--- src/rtl/noc_pkg.sv ---
// -----------------------------------------------------------------------------
// noc_pkg
// Shared definitions for the binary-tree NoC blocks.
//   PKT_W            packet width
//   ADDR_HI/ADDR_LO  position of the 4-bit destination address in a packet
//   pkt_t            packet type
//   arb_state_t      merge arbiter FSM states
// -----------------------------------------------------------------------------
package noc_pkg;

    localparam int PKT_W   = 9;
    localparam int ADDR_HI = 8;
    localparam int ADDR_LO = 5;

    typedef logic [PKT_W-1:0] pkt_t;

    typedef enum logic [1:0] {
        IDLE      = 2'd0,
        SEND_SEL  = 2'd1,
        SEND_DATA = 2'd2
    } arb_state_t;

endpackage

--- src/rtl/rr_arb2.sv ---
// -----------------------------------------------------------------------------
// rr_arb2
// Combinational two-way round-robin grant selection.
//   valid0, valid1  request from input 0 / input 1
//   last            index of the most recent winner
//   grant           index of the selected input
//   grant_valid     at least one request is present
// On a conflict the input that did not win last time is chosen.
// -----------------------------------------------------------------------------
module rr_arb2
    import noc_pkg::*;
(
    input  logic valid0,
    input  logic valid1,
    input  logic last,
    output logic grant,
    output logic grant_valid
);

    always_comb begin
        grant_valid = valid0 | valid1;
        if (valid0 && valid1) begin
            grant = ~last;
        end else begin
            grant = valid1;
        end
    end

endmodule

--- src/rtl/noc_merge_arb2.sv ---
// -----------------------------------------------------------------------------
// noc_merge_arb2
// Two-input round-robin merge for the upward path of the binary-tree NoC.
// Each accepted packet is announced on S (winning input index) and then sent
// on Out, so a downstream decoder sees select-then-data in lock-step.
//
// Ports:
//   CLK, _RESET            clock, asynchronous active-low reset
//   In0_*, In1_*           child channels (data/valid in, ready out)
//   S_data/S_valid/S_ready select token channel (index of the granted input)
//   Out_data/valid/ready   parent packet channel
//   cnt0, cnt1             saturating per-input grant counters
//   dbg_state              current FSM state
//
// Handshake: a channel transfers on a CLK posedge where valid && ready are
// both high. Valid and data are held until that transfer and valid never
// depends combinationally on ready. Input readies are combinational: high
// only in IDLE and only for the granted input.
// -----------------------------------------------------------------------------
module noc_merge_arb2
    import noc_pkg::*;
#(
    parameter int W  = PKT_W,
    parameter int CW = 8
) (
    input  logic          CLK,
    input  logic          _RESET,
    input  logic [W-1:0]  In0_data,
    input  logic          In0_valid,
    output logic          In0_ready,
    input  logic [W-1:0]  In1_data,
    input  logic          In1_valid,
    output logic          In1_ready,
    output logic          S_data,
    output logic          S_valid,
    input  logic          S_ready,
    output logic [W-1:0]  Out_data,
    output logic          Out_valid,
    input  logic          Out_ready,
    output logic [CW-1:0] cnt0,
    output logic [CW-1:0] cnt1,
    output arb_state_t    dbg_state
);

    localparam logic [CW-1:0] CNT_ONE = {{(CW-1){1'b0}}, 1'b1};
    localparam logic [CW-1:0] CNT_MAX = {CW{1'b1}};

    arb_state_t   state;
    logic         last;
    logic         sel;
    logic [W-1:0] pkt_buf;

    logic grant;
    logic grant_valid;
    logic in_xfer;

    rr_arb2 u_rr_arb2 (
        .valid0      (In0_valid),
        .valid1      (In1_valid),
        .last        (last),
        .grant       (grant),
        .grant_valid (grant_valid)
    );

    assign In0_ready = (state == IDLE) && grant_valid && !grant;
    assign In1_ready = (state == IDLE) && grant_valid &&  grant;
    assign in_xfer   = (In0_valid && In0_ready) || (In1_valid && In1_ready);

    // Outputs come straight from registers: the state register decodes the
    // valids and sel/pkt_buf hold the data, so nothing depends on a ready.
    assign S_valid   = (state == SEND_SEL);
    assign S_data    = sel;
    assign Out_valid = (state == SEND_DATA);
    assign Out_data  = pkt_buf;
    assign dbg_state = state;

    always_ff @(posedge CLK or negedge _RESET) begin
        if (!_RESET) begin
            state   <= IDLE;
            last    <= 1'b1;   // makes In0 win the first conflict
            sel     <= 1'b0;
            pkt_buf <= '0;
            cnt0    <= '0;
            cnt1    <= '0;
        end else begin
            case (state)
                IDLE: begin
                    if (in_xfer) begin
                        pkt_buf <= grant ? In1_data : In0_data;
                        sel     <= grant;
                        last    <= grant;
                        if (!grant && (cnt0 != CNT_MAX)) begin
                            cnt0 <= cnt0 + CNT_ONE;
                        end
                        if (grant && (cnt1 != CNT_MAX)) begin
                            cnt1 <= cnt1 + CNT_ONE;
                        end
                        state <= SEND_SEL;
                    end
                end
                SEND_SEL: begin
                    if (S_ready) begin
                        state <= SEND_DATA;
                    end
                end
                SEND_DATA: begin
                    if (Out_ready) begin
                        state <= IDLE;
                    end
                end
                default: begin
                    state <= IDLE;
                end
            endcase
        end
    end

endmodule
--- config.mk ---
export PLATFORM = asap7
export DESIGN_NAME = noc_merge_arb2
export DESIGN_NICKNAME = d
export VERILOG_FILES = /design/src/rtl/noc_pkg.sv /design/src/rtl/rr_arb2.sv /design/src/rtl/noc_merge_arb2.sv
export SDC_FILE = /design/constraint.sdc
export NUM_CORES = 1
export LEC_CHECK = 0
export BUFFER_PORTS_ARGS = -buffer_cell BUFx2_ASAP7_75t_R
export CORE_UTILIZATION = 51
export CORNER = TC
export DETAILED_ROUTE_END_ITERATION = 16
export PLACE_DENSITY_LB_ADDON = 0.12
export SLEW_MARGIN = 5
export SYNTH_ARGS = -nofsm -noshare
export SYNTH_HDL_FRONTEND = slang
export SYNTH_SLANG_ARGS = --single-unit
--- constraint.sdc ---
# times in ps, capacitances in fF
create_clock -name CLK -period 330 [get_ports CLK]
set_input_delay 66 -clock CLK [delete_from_list [all_inputs] [get_ports CLK]]
set_output_delay 66 -clock CLK [all_outputs]
set_load 5 [all_outputs]
==> Yosys cells after proc, flatten, opt, wreduce, memory -nomap -nowiden <==
Cells that the tools add are included.
{ "classes": {"n_addsub": 2, "eq_ne": 7, "n_mux": 6, "n_bitwise": 2, "reduce_logical": 15} }
{ "op_table": {"columns": ["cell", "count"], "rows": [
  ["adder 8 x 1 -> 8 bit, second input constant", 2],
  ["inequality test 8 bit, second input constant", 2],
  ["2-to-1 mux 9 bit", 1],
  ["AND reduction 3 bit", 3],
  ["logical AND 1 bit", 8],
  ["2-to-1 mux 2 bit", 3],
  ["case mux 2 bit (3 select lines)", 1],
  ["inequality test 2 x 1 -> 1 bit, second input constant", 2],
  ["equality test 2 x 1 -> 1 bit, second input constant", 1],
  ["equality test 2 bit, second input constant", 1],
  ["logical NOT 2 bit", 1],
  ["inequality test 2 bit, second input constant", 1],
  ["AND reduction 2 bit", 1],
  ["logical NOT 1 bit", 1],
  ["logical OR 1 bit", 1],
  ["2-to-1 mux 1 bit", 1],
  ["inverter 1 bit", 1],
  ["bitwise OR 1 bit", 1]
]} }
{ "totals": {"regBits": 29, "out_inout_bits": 32} }

==> Longest topological paths before layout <==
Gate-level depths: netlist of run 1.
{ "depth": {"ltp_word": 8, "depth_mapped": 6} }

==> By module <==
From an unflattened synthesis of run 1, not the netlist that was laid out.
{ "unflattened": {"cells_unflattened": 162, "area_unflattened_um2": 22.876} }
{ "modules_own_cells": {"columns": ["module", "instances", "cells_per_inst", "area_each_um2"], "rows": [
  ["noc_merge_arb2", 1, 159, 22.614],
  ["rr_arb2", 1, 3, 0.262]
]} }

==> Worst setup path before layout of run 1 <==
Ideal clock, no wire load.
{ "synth_timing": {"path_kind": "register to register", "startpoint": "register cnt0[2]", "endpoint": "register cnt0[5]", "arrival_time_ps": 216.6, "required_ps": 302.6, "setup_slack_ps": 86.0, "stages_incl_launch_ff": 5, "n_path_buf": 0, "period_less_slack_ps": 244.0, "cell_sequence": "DFFASRHQNx1 OR4x1 OR5x1 AND3x2 AOI22x1"} }
{ "synth_via": {"elab_chain_cells": 3, "elab_cells_between_ends": 4} }
{ "synth_rtl": {"columns": ["element", "line", "source"], "rows": [
  ["start: declaration", "noc_merge_arb2.sv:40", "output logic [CW-1:0] cnt0,"],
  ["start signal: assignment", "noc_merge_arb2.sv:93", "cnt0 <= cnt0 + CNT_ONE;"],
  ["branches (longest 3 deep; another with adder 8 x 1 -> 8 bit)", null, null]
]} }
Parallel ways; which one is timed is not known.
A chain may end at the register's enable or synchronous reset.

==> Final worst setup path of run 1 <==
{ "layout_timing": {"startpoint": "register last", "endpoint": "output port In1_ready"} }
{ "layout_via": {"elab_chain_cells": 3} }
{ "layout_rtl": {"columns": ["element", "line", "source"], "rows": [
  ["start: declaration", "noc_merge_arb2.sv:49", "logic last;"],
  ["start signal: assignment", "noc_merge_arb2.sv:91", "last <= grant;"],
  ["inverter 1 bit", "rr_arb2.sv:23", "grant = ~last;"],
  ["2-to-1 mux 1 bit", "rr_arb2.sv:22", "if (valid0 && valid1) begin"],
  ["logical AND 1 bit", "noc_merge_arb2.sv:66", "assign In1_ready = (state == IDLE) && grant_valid && grant;"],
  ["end: declaration", "noc_merge_arb2.sv:33", "output logic In1_ready,"]
]} }
No other way between the ends.

==> results.yml, run 1 <==
routing:
  drt_iter0_drc: 16
  wl_m4_um: 56
  route.m3.wl_um: 195
  wl_m2_um: 149
  wire_per_inst_um: 1.48
  route.vias.total: 1640
  drc_errors: 0
  avgViaCountPerCell: 5.73
  wl_um: 424
  dr.pass1.iters: 2
  antenna_left: 0
sta:
  finalCritPeriodShare_pct: 97.0
  finClkSkew_ps: 3.99
  setup_viol: 0
  worst_pin_slew_ps: 129
  rsz0062_at_grt: "false"
  max_clock_freq_ghz: 3.12
  tns_ps: 0
  period_minus_slack_ps: 320
  maxSlewViolCount: 0
  slew_headroom_pct: 59.6
  timing.final.hold_violations: 0
yosys:
  syn_area_um2: 21.7
  yosysTopAreaCellShare_pct: 50.7
  ys_warn_count: 1
  yosys-top-cells-area: "DFFASRHQNx1 (51%), INVx1 (7.1%), AO21x1 (5.6%)"
  synth.avg_cell_area_um2: 0.144
  yosysMostFrequentCell: "INVx1"
  ys_types: 31
  syn_inst: 151
  synth-async-reset-ratio_pct: 100
  synth_ff_type: "DFFASRHQNx1"
  yosys-top-cells-count: "INVx1 (35), DFFASRHQNx1 (29), AO21x1 (14), NAND2x1 (9), OA21x2 (7)"
  seq_area_frac_synth_pct: 50.7
  ys_seq_elements: 29
  yosysTopAreaCell: "DFFASRHQNx1"
clocking:
  clk_pin_slew_ps: 26
  numCtsBuffers: 5
  cts-resized-gates: 0
  htreeDepth: 2
  clock-sinks: 29
  root_buffer: "BUFx2"
  clk_latency_ps: 48
  clock_path_buffers: 2
  hold_buffers: 0
  cts_tree: "built"
status:
  outcome: "finished clean"
layout:
  nets: 264
  area_delta_synth_final_pct: 32.6
  stdcell_count: 286
  final_area_um2: 28.8
  diodes: 0
  drive_above_1_share_pct: 37.9
die:
  io_pins: 56
  die_area_um2: 72.6
  core-area_um2: 40.2
  rows: 23
  initial_utilization_pct: 53.9
  die_w_um: 8.52
  die-height_um: 8.52
run:
  cap_violations: 0
worst_setup_path:
  cp.arrival_ps: 254
  crit_type: "flop to output port"
  r2r_cells: 4
  start_kind: "flop"
  required_ps: 264
  cp-end-kind: "output port"
  crit_path_max_fanout: 14
placement:
  place.gp.congestion: 0.519
  io_buffers: 55
  dpl_cell_area_um2: 28.0
  dpl.hpwl_um: 343
  post-place-cells: 277
power_and_ir_drop:
  power_mw: 0.527
  leakagePower_nw: 20.3
  cellPowerDensity_nw_per_um2: 18300
  ir_drop_mv: 5.09
global_routing:
  overflow: 0
  grt_pass1_vias: 1584
  grt_util_all_layers_pct: 7.75
  grt_max_degree: 30
  grt_pass1_wl_um: 693
hold_path:
  hp-class: "input port to asynchronous set/reset pin"
[logic make-up (layout without fill, tap and decap cells)]
group           Yosys count  after routing  synth area share (%)
buf+inv                  40            101                  9.01
compound gates           39             39                  19.4
simple gates             35             35                  15.3
flops                    29             29                  50.7
xor+xnor                  7              7                  5.38
other cells               1             29                 0.202
[cell type report]
| type | instances | area [um2] |
|---|---|---|
| fillers | 235 | 11.5 |
| flip-flops and latches | 29 | 11.0 |
| multi-input cells | 81 | 8.69 |
| repair buffers | 57 | 4.18 |
| inverters | 37 | 1.66 |
| well taps | 46 | 1.34 |
| tie cells | 29 | 1.27 |
| clock buffers | 7 | 0.612 |
[per-layer routing]
metal  GRT usage, %  part of all wire, %  up-vias
M1                -                    -      646
M2             16.0                   35      862
M3             14.7                   46      106
M4             4.55                   13       26
M5             3.16                  5.2        0
M6                0                    0        0
M7                0                    0        -
[critical path, cell delays in order (launching register included)]
cell         delay (ps)
DFFASRHQNx1          76
INVx1                26
AO211x2              40
INVx2                23
BUFx2                37
[cell usage in the layout (no fill, tap or decap), types with 3 or more instances in the layout]
cell type	count
AND3x1	4
AOI21x1	5
AO21x1	14
XNOR2x2	4
INVx1	35
NAND2x1	9
AO32x1	5
AND2x2	4
OR4x1	3
OR5x1	3
DFFASRHQNx1	29
OA211x2	4
XNOR2x1	3
OR3x1	3
BUFx2	61
TIEHIx1	29
OA21x2	7
[timing repair]
action | 4_1_cts | 5_1_grt
hold endpoints to repair | 0 | 0
setup endpoints to repair | 0 | 1
setup buffers | 0 | 2
[metrics by stage]
step / hold slack, ps / util (%) / worst slack [ps]
floorplan: 39.3 / - / 86.0
finish: 35.8 / 71.4 / 9.91
detailed placement: 61.8 / 69.5 / 62.8
CTS: 36.0 / 71.0 / 7.77
global placement: 59.3 / 69.5 / 64.4
global route: 34.7 / 71.4 / 1.13
[sequential cells by signal (all words and copies together), names as in the netlist]
register,flops
Out_data,9
S_data,1
dbg_state,2
last,1
cnt0,8
cnt1,8
[power by group]
part | total, mW | switching [mW] | internal [mW]
Combinational | 0.279 | 0.163 | 0.117
Sequential | 0.187 | 0.0324 | 0.154
Clock | 0.0609 | 0.0324 | 0.0285
Total | 0.527 | 0.227 | 0.299
[final timing paths]
check                           slack [ps]            to      start
max in group asynchronous              231          last     _RESET
min in group CLK                        37  dbg_state[1]  Out_ready
worst max register to register          77       cnt0[5]    cnt0[1]
worst min-delay path                    36   Out_data[3]     _RESET
worst min register to register          60       cnt1[7]    cnt1[7]
worst max-delay path                    10     In1_ready       last
(Power assumes the default switching activity.)
==> inputs of run 2 (changes only) <==
- CORE_ASPECT_RATIO: not set -> 1.1
==> results.yml, run 2 (same netlist as run 1, synthesis figures left out) <==
status:
  outcome: "finished clean"
worst_setup_path:
  reg2reg_from: "cnt0[1]"
  cpPeakStageDelay_ps: 77
  crit_type: "flop to output port"
  crit_cells: 4
  crit_path_end: "In1_ready"
  rrSetupSlack_ps: 80
  required_ps: 264
  cp-end-kind: "output port"
  r2r_cells: 4
  crit_path_max_fanout: 14
  critPathSlowestCell: "DFFASRHQNx1"
  worst-path-buf-inv: 2
  cp.arrival_ps: 248
  critPathTopFamily: "flip-flops"
  reg2reg_to: "cnt0[5]"
  start_kind: "flop"
  path_cells: "NAND2x1, AO211x2, INVx2, BUFx2"
  worstSetupStartpoint: "dbg_state[0]"
placement:
  place.gp.congestion: 0.520
  post-place-cells: 281
  io_buffers: 55
  dpl.hpwl_um: 322
  dp_slack_ps: 62.2
layout:
  nets: 263
  drive_above_1_share_pct: 37.9
  largest_reg_flops: 9
  area_delta_synth_final_pct: 33.1
  stdcell_count: 290
  layout_commonest_cell: "BUFx2"
  diodes: 0
  final_cell_mix: "BUFx2 (61), INVx1 (35), DFFASRHQNx1 (29), TIEHIx1 (29), AO21x1 (14)"
  n_fill_cell: 240
global_routing:
  overflow: 0
  grt_util_all_layers_pct: 7.56
  grt_max_degree: 30
  grt_pass1_vias: 1594
  grt_pass1_wl_um: 689
sta:
  setup_viol: 0
  rsz0062_at_grt: "false"
  worst_slack_ps: 16.3
  finClkSkew_ps: 4.67
  timing.final.hold_violations: 0
  maxSlewViolCount: 0
  tns_ps: 0
  slew_headroom_pct: 61.2
  period_minus_slack_ps: 314
  worst_pin_slew_ps: 124
  max_clock_freq_ghz: 3.19
  finalCritPeriodShare_pct: 95.0
clocking:
  hold_buffers: 0
  clock_path_buffers: 2
  numCtsBuffers: 5
  htreeDepth: 2
  clk_latency_ps: 50
  cts_tree: "built"
  root_buffer: "BUFx2"
  clock-sinks: 29
  clk_pin_slew_ps: 27
power_and_ir_drop:
  power_mw: 0.527
  cellPowerDensity_nw_per_um2: 18300
  ir_drop_mv: 3.64
  leakagePower_nw: 20.2
routing:
  wl_um: 408
  wire_per_inst_um: 1.41
  avgViaCountPerCell: 5.73
  dr.pass1.iters: 4
  drc_errors: 0
  route.vias.total: 1662
  drt_iter0_drc: 21
  antenna_left: 0
hold_path:
  hp-class: "input port to asynchronous set/reset pin"
die:
  core-area_um2: 41.6
  io_pins: 56
  die_w_um: 8.22
  die-height_um: 8.84
  rows: 25
  initial_utilization_pct: 52.2
  die_area_um2: 72.6
run:
  cap_violations: 0
run 2: final cells by class:
class / instances / area [um2] / area share (%)
clock buffers: 7 / 0.612 / 2.12
clock inverters: 1 / 0.0729 / 0.253
inverters: 37 / 1.66 / 5.76
multi-input cells: 81 / 8.69 / 30.1
flip-flops and latches: 29 / 11.0 / 38.1
well taps: 50 / 1.46 / 5.05
tie cells: 29 / 1.27 / 4.40
repair buffers: 56 / 4.10 / 14.2
run 2: per-layer routing:
metal,GRT usage (%),vias up,wire [um]
M1,-,642,-
M2,15.5,861,145
M3,13.7,131,183
M4,4.82,28,57
M5,3.48,0,21
M6,0,0,0
M7,0,-,0
run 2: through the flow:
step	utilization [%]	area [um2]	hold slack, ps
5_1_grt	69.4	28.9	30.7
3_5_place_dp	67.6	28.1	60.7
2_1_floorplan	-	22.9	39.3
6_report	69.4	28.9	32.6
4_1_cts	69.2	28.8	32.7
3_3_place_gp	67.6	28.1	60.9
run 2: how the worst min path moves through the flow:
stage	startpoint	endpoint	cells after the start
2_1_floorplan	_RESET	last	0
3_3_place_gp	cnt1[7]	cnt1[7]	1
3_5_place_dp	cnt1[7]	cnt1[7]	1
4_1_cts	Out_ready	dbg_state[1]	3
5_1_grt	Out_ready	dbg_state[1]	3
6_report	_RESET	cnt1[5]	1
run 2: power breakdown:
part	switching (mW)	total, mW	internal (mW)
Combinational	0.163	0.277	0.115
Sequential	0.0309	0.185	0.154
Clock	0.0349	0.0644	0.0296
Total	0.229	0.527	0.298
run 2: timing repair:
| action | in CTS | in global routing |
|---|---|---|
| resized for setup | 0 | 0 |
| endpoints found under the setup margin | 0 | 1 |
| setup buffers | 0 | 1 |
